==> config.mk <==
export PLATFORM = asap7
export DESIGN_NAME = store_unit
export DESIGN_NICKNAME = d
export VERILOG_FILES = /design/src/rtl/cpu_pkg.sv /design/src/rtl/store_merge.sv /design/src/rtl/store_unit.sv
export SDC_FILE = /design/constraint.sdc
export NUM_CORES = 1
export LEC_CHECK = 0
export BUFFER_PORTS_ARGS = -buffer_cell BUFx2_ASAP7_75t_R
export CELL_PAD_IN_SITES_DETAIL_PLACEMENT = 1
export CELL_PAD_IN_SITES_GLOBAL_PLACEMENT = 1
export CORE_ASPECT_RATIO = 0.7
export CORE_MARGIN = 2.5
export CORE_UTILIZATION = 42
export CORNER = BC
export DETAILED_ROUTE_END_ITERATION = 16
export PLACE_DENSITY = 0.8
export SETUP_SLACK_MARGIN = 20.0
export SYNTH_ARGS = -nofsm -noshare
export SYNTH_HDL_FRONTEND = slang
export SYNTH_SLANG_ARGS = --single-unit
export TNS_END_PERCENT = 100
==> constraint.sdc <==
# times in ps, capacitances in fF
create_clock -name Clk -period 250 [get_ports Clk]
set_input_delay 37.5 -clock Clk [delete_from_list [all_inputs] [get_ports Clk]]
set_output_delay 37.5 -clock Clk [all_outputs]
set_load 0.5 [all_outputs]
==> src/rtl/cpu_pkg.sv <==
// Encodings shared by the ControlUnit, LoadBox and the store path, so that the
// size field and FSM states mean the same thing everywhere in the CPU.
package cpu_pkg;

  typedef enum logic [1:0] {
    SZ_WORD = 2'b00,
    SZ_HALF = 2'b01,
    SZ_BYTE = 2'b10,
    SZ_ILL  = 2'b11
  } store_size_t;

  typedef enum logic [2:0] {
    ST_IDLE     = 3'd0,
    ST_RD_ISSUE = 3'd1,
    ST_RD_WAIT  = 3'd2,
    ST_WRITE    = 3'd3,
    ST_RESP     = 3'd4
  } store_state_t;

  // Illegal size 11 is reported as misaligned so the request aborts cleanly.
  function automatic logic is_misaligned(input logic [1:0] size, input logic [1:0] off);
    logic mis;
    case (size)
      SZ_WORD: mis = (off != 2'b00);
      SZ_HALF: mis = off[0];
      SZ_BYTE: mis = 1'b0;
      default: mis = 1'b1;
    endcase
    return mis;
  endfunction

endpackage

==> src/rtl/store_merge.sv <==
// Lane merge for sub-word stores: drops the new halfword/byte into the old
// little-endian word at the lane selected by the byte offset.
module store_merge
  import cpu_pkg::*;
(
  input  logic [31:0]  old_word,
  input  logic [31:0]  new_data,
  input  store_size_t  size,
  input  logic [1:0]   byte_off,
  output logic [31:0]  merged
);

  always_comb begin
    merged = old_word;
    case (size)
      SZ_WORD: merged = new_data;
      SZ_HALF: begin
        if (byte_off[1]) merged[31:16] = new_data[15:0];
        else             merged[15:0]  = new_data[15:0];
      end
      SZ_BYTE: begin
        case (byte_off)
          2'd0:    merged[7:0]   = new_data[7:0];
          2'd1:    merged[15:8]  = new_data[7:0];
          2'd2:    merged[23:16] = new_data[7:0];
          default: merged[31:24] = new_data[7:0];
        endcase
      end
      default: merged = old_word;
    endcase
  end

endmodule

==> src/rtl/store_unit.sv <==
// Store path to Memoria: word stores write straight through, halfword/byte
// stores read the containing word, merge the lane and write it back.
module store_unit
  import cpu_pkg::*;
#(
  parameter int READ_LATENCY = 1,
  parameter int ADDR_W       = 32
) (
  input  logic              Clk,
  input  logic              Reset,
  input  logic              req_valid,
  output logic              req_ready,
  input  logic [ADDR_W-1:0] req_addr,
  input  logic [31:0]       req_data,
  input  logic [1:0]        req_size,
  output logic              done,
  output logic              misaligned,
  output logic [ADDR_W-1:0] mem_addr,
  output logic              mem_wr,
  output logic [31:0]       mem_datain,
  input  logic [31:0]       mem_dataout,
  output logic              mem_own
);

  localparam int CNT_W = 3;
  localparam logic [CNT_W-1:0] WAIT_LOAD = CNT_W'(READ_LATENCY - 1);

  store_state_t      state, state_nxt;
  logic [ADDR_W-1:0] addr_q;
  logic [31:0]       data_q;
  store_size_t       size_q;
  logic              mis_q;
  logic [31:0]       merge_q;
  logic [CNT_W-1:0]  wait_cnt;
  logic [31:0]       merged;
  logic              accept;
  logic [ADDR_W-1:0] addr_aligned;

  assign accept       = req_valid && (state == ST_IDLE);
  assign addr_aligned = {addr_q[ADDR_W-1:2], 2'b00};

  store_merge u_merge (
    .old_word (merge_q),
    .new_data (data_q),
    .size     (size_q),
    .byte_off (addr_q[1:0]),
    .merged   (merged)
  );

  always_ff @(posedge Clk) begin
    if (Reset) begin
      state    <= ST_IDLE;
      addr_q   <= '0;
      data_q   <= '0;
      size_q   <= SZ_WORD;
      mis_q    <= 1'b0;
      merge_q  <= '0;
      wait_cnt <= '0;
    end else begin
      state <= state_nxt;
      if (accept) begin
        addr_q <= req_addr;
        data_q <= req_data;
        size_q <= store_size_t'(req_size);
        mis_q  <= is_misaligned(req_size, req_addr[1:0]);
      end
      if (state == ST_RD_ISSUE) begin
        wait_cnt <= WAIT_LOAD;
      end else if (state == ST_RD_WAIT && wait_cnt != '0) begin
        wait_cnt <= wait_cnt - 1'b1;
      end
      // The old word is valid exactly when the wait counter has run out.
      if (state == ST_RD_WAIT && wait_cnt == '0) begin
        merge_q <= mem_dataout;
      end
    end
  end

  always_comb begin
    state_nxt  = state;
    req_ready  = 1'b0;
    done       = 1'b0;
    misaligned = 1'b0;
    mem_addr   = '0;
    mem_wr     = 1'b0;
    mem_datain = '0;
    mem_own    = 1'b0;
    case (state)
      ST_IDLE: begin
        req_ready = 1'b1;
        if (req_valid) begin
          if (is_misaligned(req_size, req_addr[1:0])) state_nxt = ST_RESP;
          else if (req_size == SZ_WORD)               state_nxt = ST_WRITE;
          else                                        state_nxt = ST_RD_ISSUE;
        end
      end
      ST_RD_ISSUE: begin
        mem_own   = 1'b1;
        mem_addr  = addr_aligned;
        state_nxt = ST_RD_WAIT;
      end
      ST_RD_WAIT: begin
        mem_own  = 1'b1;
        mem_addr = addr_aligned;
        if (wait_cnt == '0) state_nxt = ST_WRITE;
      end
      ST_WRITE: begin
        mem_own    = 1'b1;
        mem_wr     = 1'b1;
        mem_addr   = addr_aligned;
        mem_datain = merged;
        state_nxt  = ST_RESP;
      end
      ST_RESP: begin
        done       = 1'b1;
        misaligned = mis_q;
        state_nxt  = ST_IDLE;
      end
      default: state_nxt = ST_IDLE;
    endcase
  end

endmodule

# Word level (Yosys, flattened, before mapping)
# Cells that the tools add are included.
[op_classes] n_addsub=1 n_div=0 eq_ne=12 reduce_logical=14 n_shift=0 muxes=22 multipliers=0 bitwise=0 order_cmp=0
[op_table] cell="one-hot mux 32 bit (3 select lines)" n=1
[op_table] cell="two-way mux 32 bit" n=2
[op_table] cell="two-way mux 16 bit" n=2
[op_table] cell="two-way mux 8 bit" n=4
[op_table] cell="one-hot mux 3 bit (4 select lines)" n=1
[op_table] cell="two-way mux 3 bit" n=3
[op_table] cell="two-way mux 1 bit" n=7
[op_table] cell="equality test 2 x 1 -> 1 bit, second input constant" n=3
[op_table] cell="equality test 2 bit, second input constant" n=3
[op_table] cell="equality test 3 x 2 -> 1 bit, second input constant" n=2
[op_table] cell="logical NOT 2 bit" n=3
[op_table] cell="logical NOT 3 bit" n=2
[op_table] cell="OR reduction 3 bit" n=2
[op_table] cell="equality test 3 x 1 -> 1 bit, second input constant" n=1
[op_table] cell="equality test 3 bit, second input constant" n=1
[op_table] cell="logical AND 1 bit" n=3
[op_table] cell="one-hot mux 1 bit (3 select lines)" n=1
[op_table] cell="nonzero test 3 bit" n=1
[op_table] cell="subtractor 3 x 1 -> 3 bit, second input constant" n=1
[op_table] cell="two-way mux 2 bit" n=1
[op_table] cell="inequality test 2 x 1 -> 1 bit, second input constant" n=1
[op_table] cell="inequality test 2 bit, second input constant" n=1
[op_table] cell="AND reduction 2 bit" n=1
[op_table] cell="nonzero test 2 bit" n=1
[op_table] cell="OR reduction 2 bit" n=1
[totals] mem_bits_rw=0 register_bits=105 output_inout_bits=69 inputBits=101 mem_count=0 rom_bits=0 latch_bits=0 elab_cells=56

# Longest topological paths before layout
# Gate-level depths: netlist of the first run.
[depth] word_depth=7 mapped_depth=8 ltp_nobuf=4

# Cells and area by module
# From an unflattened synthesis of the first run, not the netlist that was laid out.
[unflattened] hier_cells=616 hier_area_um2=78.586
[modules_own_cells] module="store_unit" area_each_um2=67.884 seq_area_each_um2=30.618 cells_per_inst=522 instances=1
[modules_own_cells] module="store_merge" area_each_um2=10.702 seq_area_each_um2=0.000 cells_per_inst=94 instances=1

# Worst setup path before layout of the first run
# No wires, ideal clock.
[synth_timing] path_type="flip-flop to output port" from="register size_q[0]" to="output port mem_datain[6]" arrival_time_ps=157.4 required_time_ps=212.5 path_slack_ps=55.0 path_stages_with_launch=8 path_cell_list="DFFHQNx1 BUFx3 AO21x1 AO21x1 BUFx3 BUFx2 NAND2x1 OA211x2"
[synth_via] elab_chain_cells=3 word_cells_on_any_way=5 classes_between="eq/ne: 2; mux: 2; reduce/logical: 1"
[synth_rtl] element="start: declaration" line_no="store_unit.sv:31" text="store_size_t size_q;"
[synth_rtl] element="start signal: assignment" line_no="store_unit.sv:64" text="size_q <= store_size_t'(req_size);"
[synth_rtl] element="equality test 2 bit (tied with other cells)" line_no="store_merge.sv:15" text="case (size)"
[synth_rtl] element="one-hot mux 32 bit (3 select lines) (*)" line_no="store_merge.sv:15"
[synth_rtl] element="two-way mux 32 bit (*)" line_no="store_unit.sv:88" text="case (state)"
[synth_rtl] element="end: declaration" line_no="store_unit.sv:20" text="output logic [31:0] mem_datain,"
# Mark *: on every way between the ends. The rest lies on a longest branch, timed or not.

# Worst setup path in the final report of the first run
[layout_timing] from="register addr_q[1]" to="output port mem_datain[27]"
[layout_via] elab_chain_cells=5 word_cells_on_any_way=8 classes_between="eq/ne: 2; mux: 4; reduce/logical: 2"
[layout_rtl] element="start: declaration" line_no="store_unit.sv:29" text="logic [ADDR_W-1:0] addr_q;"
[layout_rtl] element="start signal: assignment" line_no="store_unit.sv:62" text="addr_q <= req_addr;"
[layout_rtl] element="equality test 2 x 1 -> 1 bit (tied with other cells)" line_no="store_merge.sv:22" text="case (byte_off)"
[layout_rtl] element="OR reduction 3 bit (no source line)"
[layout_rtl] element="two-way mux 8 bit" line_no="store_merge.sv:22"
[layout_rtl] element="one-hot mux 32 bit (3 select lines) (*)" line_no="store_merge.sv:15"
[layout_rtl] element="two-way mux 32 bit (*)" line_no="store_unit.sv:88"
# Marked as above.

==> impl_metrics.env, run 1 <==
export IMPL_outcome="complete, but fails checks"
export IMPL_failed_checks="negative setup slack"
export IMPL_tightestPinTransition_ps=106
export IMPL_rows=43
export IMPL_die_h_um=16.9
export IMPL_cts_buffers=9
export IMPL_grt_overflow=0
export IMPL_finalCritPeriodShare=1.00
export IMPL_synth_top_cell_area_share=0.358
export IMPL_yosysTopAreaCell="DFFHQNx1"
export IMPL_postRouteAntennaNets=0
export IMPL_syn_area_um2=85.5
export IMPL_core_um2=197
export IMPL_crit_required_ps=213
export IMPL_cp_max_fo=28
export IMPL_numPortBuffers=167
export IMPL_avgSynthCellArea_um2=0.127
export IMPL_worstSetupPathType="reg -> out"
export IMPL_yosysWarningCount=1
export IMPL_detail_route_wl_per_cell_um=2.87
export IMPL_dp_hpwl_mm=1.97
export IMPL_drt_vias_per_instance=7.73
export IMPL_final_core_util=0.528
export IMPL_drive_gt1_frac=0.542
export IMPL_cts_sinks=105
export IMPL_layout_setup_ws_ps=-1.20
export IMPL_grt_setup_unrepaired="true"
export IMPL_fin_tns_setup_ps=-1.35
export IMPL_slew_viol_final=0
export IMPL_die_x_um=22.1
export IMPL_gp_congestion=0.559
export IMPL_firstDrtPassIters=4
export IMPL_dpl_worst_slack_ps=28.3
export IMPL_relSlewSlack=0.668
export IMPL_wl_mm=2.67
export IMPL_clock_skew_ps=3.80
export IMPL_min_path_type="in -> reg"
export IMPL_ir_worst_vdd_uv=5940
export IMPL_ys_ff_latch=105
export IMPL_fmax_mhz=3980
export IMPL_cts_tree="done"
export IMPL_synth_area_leaders="DFFHQNx1 (36%), OA211x2 (15%), NAND2x1 (11%)"
export IMPL_startpoint="addr_q[1]"
export IMPL_clockBufferDepth=2
export IMPL_clk_pin_slew_worst_paths_ps=23
export IMPL_r2r_start="state[0]"
export IMPL_p_sw_w=0.000604
export IMPL_root_buffer="BUFx4"
export IMPL_p_int_w=0.00117
export IMPL_grt_pass1_wl_mm=3.84
export IMPL_critPathArrivalTime_ps=214
export IMPL_clk_latency_ps=51
export IMPL_cp_start_kind="flip-flop"
export IMPL_ioPinCount=170
export IMPL_pwr_share_comb=0.342
export IMPL_grt_pass1_vias=6809
export IMPL_drt_iter0_markers=206
export IMPL_synth_cell_types=26
export IMPL_grt_max_degree=72
export IMPL_syn_to_final_growth_pct=21.8
export IMPL_p_per_area_mw_per_mm2=17000
export IMPL_switching_share=0.340
export IMPL_hold_viol=0
export IMPL_finalSetupViolCount=2
export IMPL_num_vias=7194
export IMPL_hp_start="req_data[3]"
export IMPL_clkPwrFrac=0.185
export IMPL_start_util=0.433
export IMPL_nNetsFinal=943
export IMPL_grt_util_all_layers=0.0823
export IMPL_netlist_instances=674
export IMPL_drv_cap=0
export IMPL_endpoint_kind="output port"
export IMPL_antenna_cells=0
export IMPL_ys_seq_area_frac=0.358
export IMPL_design_die_area_um2=374
export IMPL_drc=0
export IMPL_seq_power_share=0.473
export IMPL_htreeDepth=3
export IMPL_p_leak_nw=67.4
export IMPL_fin_crit_ps=251
## path summary, 6_finish.rpt
path	endpoint	slack (ps)	cells past startpoint
setup reg to reg	addr_q[13]	29	7
hold / removal	data_q[3]	4	2
setup / recovery	mem_datain[27]	-1	6
hold reg to reg	wait_cnt[2]	39	1
## placed cells by master (no fill, tap or decap), types with 2 or more instances in the layout
cell / synthesis / routed
AO21x2: 0 / 3
NAND2x1: 110 / 107
DFFHQNx1: 105 / 99
OA22x2: 8 / 8
INVx2: 2 / 5
AOI21x1: 18 / 18
AO21x1: 97 / 95
BUFx3: 15 / 60
AND2x2: 19 / 19
BUFx2: 45 / 147
NOR2x2: 0 / 29
NAND2x2: 1 / 4
OA211x2: 109 / 109
BUFx6f: 1 / 10
INVx1: 20 / 16
AND3x1: 4 / 3
BUFx4f: 1 / 4
BUFx12f: 5 / 2
AOI221x1: 8 / 8
OA21x2: 26 / 26
OR2x2: 9 / 9
OR3x1: 28 / 27
BUFx4: 0 / 9
OR4x1: 2 / 2
DFFHQNx2: 0 / 6
NOR2x1: 37 / 8
TIELOx1: 1 / 2
## routing by layer
metal	vias to the layer above	GRT usage	share of wire	wire [um]
M1	2707	-	-	-
M7	-	0	0	0
M5	4	0.0412	0.086	231
M6	4	0	0	0
M2	3908	0.166	0.36	952
M3	426	0.153	0.44	1190
M4	145	0.0451	0.11	301
## logic make-up (layout without fill, tap and decap cells)
logic type / count (synthesis) / count (layout) / share of synthesized area
compound gates: 267 / 268 / 0.338
simple gates: 211 / 211 / 0.218
flops: 105 / 105 / 0.358
buf+inv: 89 / 258 / 0.0837
other cells: 1 / 2 / 0.000511
xor+xnor: 1 / 1 / 0.00188
## power groups by stage
stage               Clock, W  Sequential (W)  Combinational, W
finish              0.000329        0.000839          0.000608
global route        0.000349        0.000843          0.000632
CTS                 0.000335        0.000830          0.000569
detailed placement         0        0.000855          0.000535
global placement           0        0.000853          0.000527
floorplan                  0        0.000831          0.000489
## cell usage after synthesis
cell type and n:
AOI211x1 1, INVx1 20, OA22x2 8, BUFx12f 5
NAND3x1 1, TIELOx1 1, AND2x2 19, AO21x1 97
BUFx3 15, NOR2x1 37, BUFx2 45, AOI21x1 18
OR3x1 28, NAND2x2 1, AOI221x1 8, OR4x1 2
INVx2 2, BUFx6f 1, DFFHQNx1 105, XNOR2x2 1
BUFx4f 1, OR2x2 9, AND3x1 4, OA211x2 109
NAND2x1 110, OA21x2 26
## critical path: stages (launching register included)
cell and delay (ps):
DFFHQNx2 56, BUFx6f 24, AND2x2 21, AO21x1 16, AO21x1 16, AOI21x1 9
BUFx2 14
## timing repair
action | CTS | global route
cloned | 5 | 0
gates resized for setup | 53 | 66
setup buffers | 6 | 4
hold buffers | 0 | 22
pin swaps | 5 | 2
hold endpoints to repair | 0 | 22
setup endpoints to repair | 64 | 64
## cell type report
cell class / instances / area (um2)
fill: 1384 / 93.3
multi-input combinational: 480 / 49.7
sequential: 105 / 30.7
timing repair buffer: 222 / 18.5
tap: 86 / 2.51
inverter: 22 / 1.08
clock buffer: 11 / 1.06
clock inverter: 3 / 0.539
tie: 2 / 0.0875
## registers in the layout, indices dropped and copies added, names as in the netlist
register,flops
wait_cnt,3
addr_q,32
mis_q,1
state,3
merge_q,32
size_q,2
data_q,32
## per-stage QoR
| stage | hold WS (ps) | instance area (um2) | power [W] | std cells |
|---|---|---|---|---|
| after floorplan | 36.4 | 85.6 | 0.00132 | 675 |
| after global placement | 37.5 | 96.1 | 0.00138 | 880 |
| after detailed placement | 38.9 | 96.1 | 0.00139 | 880 |
| after CTS | 1.02 | 99.9 | 0.00173 | 905 |
| after global routing | 0.0994 | 104 | 0.00182 | 931 |
| final | 3.65 | 104 | 0.00178 | 931 |
(Power assumes the default switching activity.)
==> run 2: changes to the inputs <==
--- a/config.mk
+++ b/config.mk
@@ -13,6 +13,7 @@
 export CORE_UTILIZATION = 42
 export CORNER = BC
 export DETAILED_ROUTE_END_ITERATION = 16
+export GPL_TIMING_DRIVEN = 0
 export PLACE_DENSITY = 0.8
 export SETUP_SLACK_MARGIN = 20.0
 export SYNTH_ARGS = -nofsm -noshare
==> impl_metrics.env, run 2 (synthesis results as in run 1) <==
export IMPL_hold_end="merge_q[0]"
export IMPL_fmax_mhz=3870
export IMPL_finalSetupViolCount=27
export IMPL_grt_pass1_wl_mm=4.04
export IMPL_endpoint_kind="output port"
export IMPL_drv_cap=0
export IMPL_drt_vias_per_instance=7.61
export IMPL_htreeDepth=3
export IMPL_gr_usage_m2=0.176
export IMPL_core_um2=197
export IMPL_p_int_w=0.00131
export IMPL_finalPower_w=0.00196
export IMPL_cp_start_kind="flip-flop"
export IMPL_r2r_end="merge_q[20]"
export IMPL_cts_tree="done"
export IMPL_cts_buffers=9
export IMPL_p_sw_w=0.000647
export IMPL_clk_latency_ps=52
export IMPL_failed_checks="negative setup slack"
export IMPL_critPathArrivalTime_ps=221
export IMPL_cp_max_fo=5
export IMPL_die_x_um=22.1
export IMPL_rows=43
export IMPL_dp_hpwl_mm=2.23
export IMPL_r2r_setup_slack_ps=25
export IMPL_detail_route_wl_per_cell_um=2.91
export IMPL_layout_commonest_cell="BUFx2"
export IMPL_dpl_worst_slack_ps=24.5
export IMPL_start_util=0.433
export IMPL_seq_power_share=0.426
export IMPL_reg_top3="addr_q: 32 flops, data_q: 32 flops, merge_q: 32 flops"
export IMPL_grt_util_all_layers=0.0870
export IMPL_finalCritPeriodShare=1.03
export IMPL_grt_overflow=0
export IMPL_clock_skew_ps=4.45
export IMPL_die_h_um=16.9
export IMPL_wl_mm=2.87
export IMPL_clkPwrFrac=0.222
export IMPL_root_buffer="BUFx4"
export IMPL_fill_cells=1454
export IMPL_grt_max_degree=19
export IMPL_clk_pin_slew_worst_paths_ps=27
export IMPL_pwr_share_comb=0.352
export IMPL_tightestPinTransition_ps=56.9
export IMPL_postRouteAntennaNets=0
export IMPL_holdPathStages=2
export IMPL_drive_gt1_frac=0.559
export IMPL_syn_to_final_growth_pct=30.6
export IMPL_worstSetupPathType="reg -> out"
export IMPL_antenna_cells=0
export IMPL_grt_pass1_vias=7152
export IMPL_gr_usage_m3=0.157
export IMPL_p_per_area_mw_per_mm2=17500
export IMPL_hold_viol=0
export IMPL_min_path_type="in -> reg"
export IMPL_num_vias=7516
export IMPL_r2r_start="state[2]"
export IMPL_relSlewSlack=0.822
export IMPL_busiest_layer="M2"
export IMPL_design_die_area_um2=374
export IMPL_fin_tns_setup_ps=-115
export IMPL_p_leak_nw=79.1
export IMPL_outcome="complete, but fails checks"
export IMPL_slew_viol_final=0
export IMPL_drc=0
export IMPL_drt_iter0_markers=181
export IMPL_hp_start="mem_dataout[0]"
export IMPL_gp_congestion=0.579
export IMPL_cts_sinks=105
export IMPL_numPortBuffers=167
export IMPL_crit_required_ps=213
export IMPL_nNetsFinal=997
export IMPL_layout_common_cells="BUFx2 (139), OA211x2 (109), NAND2x1 (107)"
export IMPL_ioPinCount=170
export IMPL_switching_share=0.331
export IMPL_firstDrtPassIters=4
export IMPL_grtUsagem4=0.0546
export IMPL_grt_setup_unrepaired="true"
export IMPL_ir_worst_vdd_uv=7410
export IMPL_clockBufferDepth=2
export IMPL_worstRegToRegCells=10
export IMPL_fin_crit_ps=258
export IMPL_layout_setup_ws_ps=-8.11
-- run 2: repair_timing --
item                                    CTS  global route
setup buffers                            10            17
endpoints found under the hold margin     0             9
hold buffers                              0             9
pin swaps                                 4             5
gates cloned                              1             6
resized for setup                        66           128
endpoints found under the setup margin   63            63
-- run 2: layout make-up --
class	instances	area, um2	area share
tap	86	2.51	0.0225
tie	2	0.0875	0.000783
timing repair buffer	209	17.6	0.158
inverter	22	1.17	0.0104
multi-input combinational	479	49.4	0.442
clock inverter	4	0.467	0.00418
clock buffer	12	1.71	0.0153
timing repair inverter	1	0.117	0.00104
sequential	105	30.6	0.274
buffer	67	7.93	0.0710
-- run 2: layer usage --
metal / wire length [um] / vias to the layer above
M7: 0 / -
M6: 0 / 10
M5: 217 / 12
M4: 413 / 146
M3: 1240 / 544
M2: 995 / 3989
M1: - / 2815
-- run 2: metrics by stage --
step / utilization / instance area (um2) / cells / hold WS [ps]
finish: 0.565 / 112 / 987 / 1.86
global route: 0.565 / 112 / 987 / -0.400
CTS: 0.532 / 105 / 955 / 1.36
detailed placement: 0.508 / 100 / 928 / 38.2
global placement: 0.508 / 100 / 928 / 37.2
floorplan: - / 85.6 / 675 / 36.4
-- run 2: how the worst max path moves through the flow --
stage          startpoint              to  slack [ps]  cells after the start
2_1_floorplan   size_q[0]   mem_datain[6]          55                      7
3_3_place_gp    size_q[1]  mem_datain[22]          27                      7
3_5_place_dp    size_q[1]  mem_datain[22]          24                      7
4_1_cts         size_q[0]   mem_datain[6]          -7                      8
5_1_grt          state[2]  mem_datain[20]         -16                      8
6_report         state[1]  mem_datain[20]          -8                      7
-- run 2: worst max-delay path, stage by stage (launching register included) --
cell	delay [ps]
DFFHQNx1	43
BUFx6f	17
OR3x1	25
BUFx6f	19
BUFx12f	16
AO21x1	17
AOI21x1	11
BUFx3	14
-- run 2: power groups by stage --
stage          clock network [W]  registers [W]  logic, W
2_1_floorplan                  0       0.000831  0.000489
3_3_place_gp                   0       0.000847  0.000585
3_5_place_dp                   0       0.000848  0.000596
4_1_cts                 0.000436       0.000825  0.000627
5_1_grt                 0.000453       0.000838  0.000714
6_report                0.000434       0.000834  0.000688
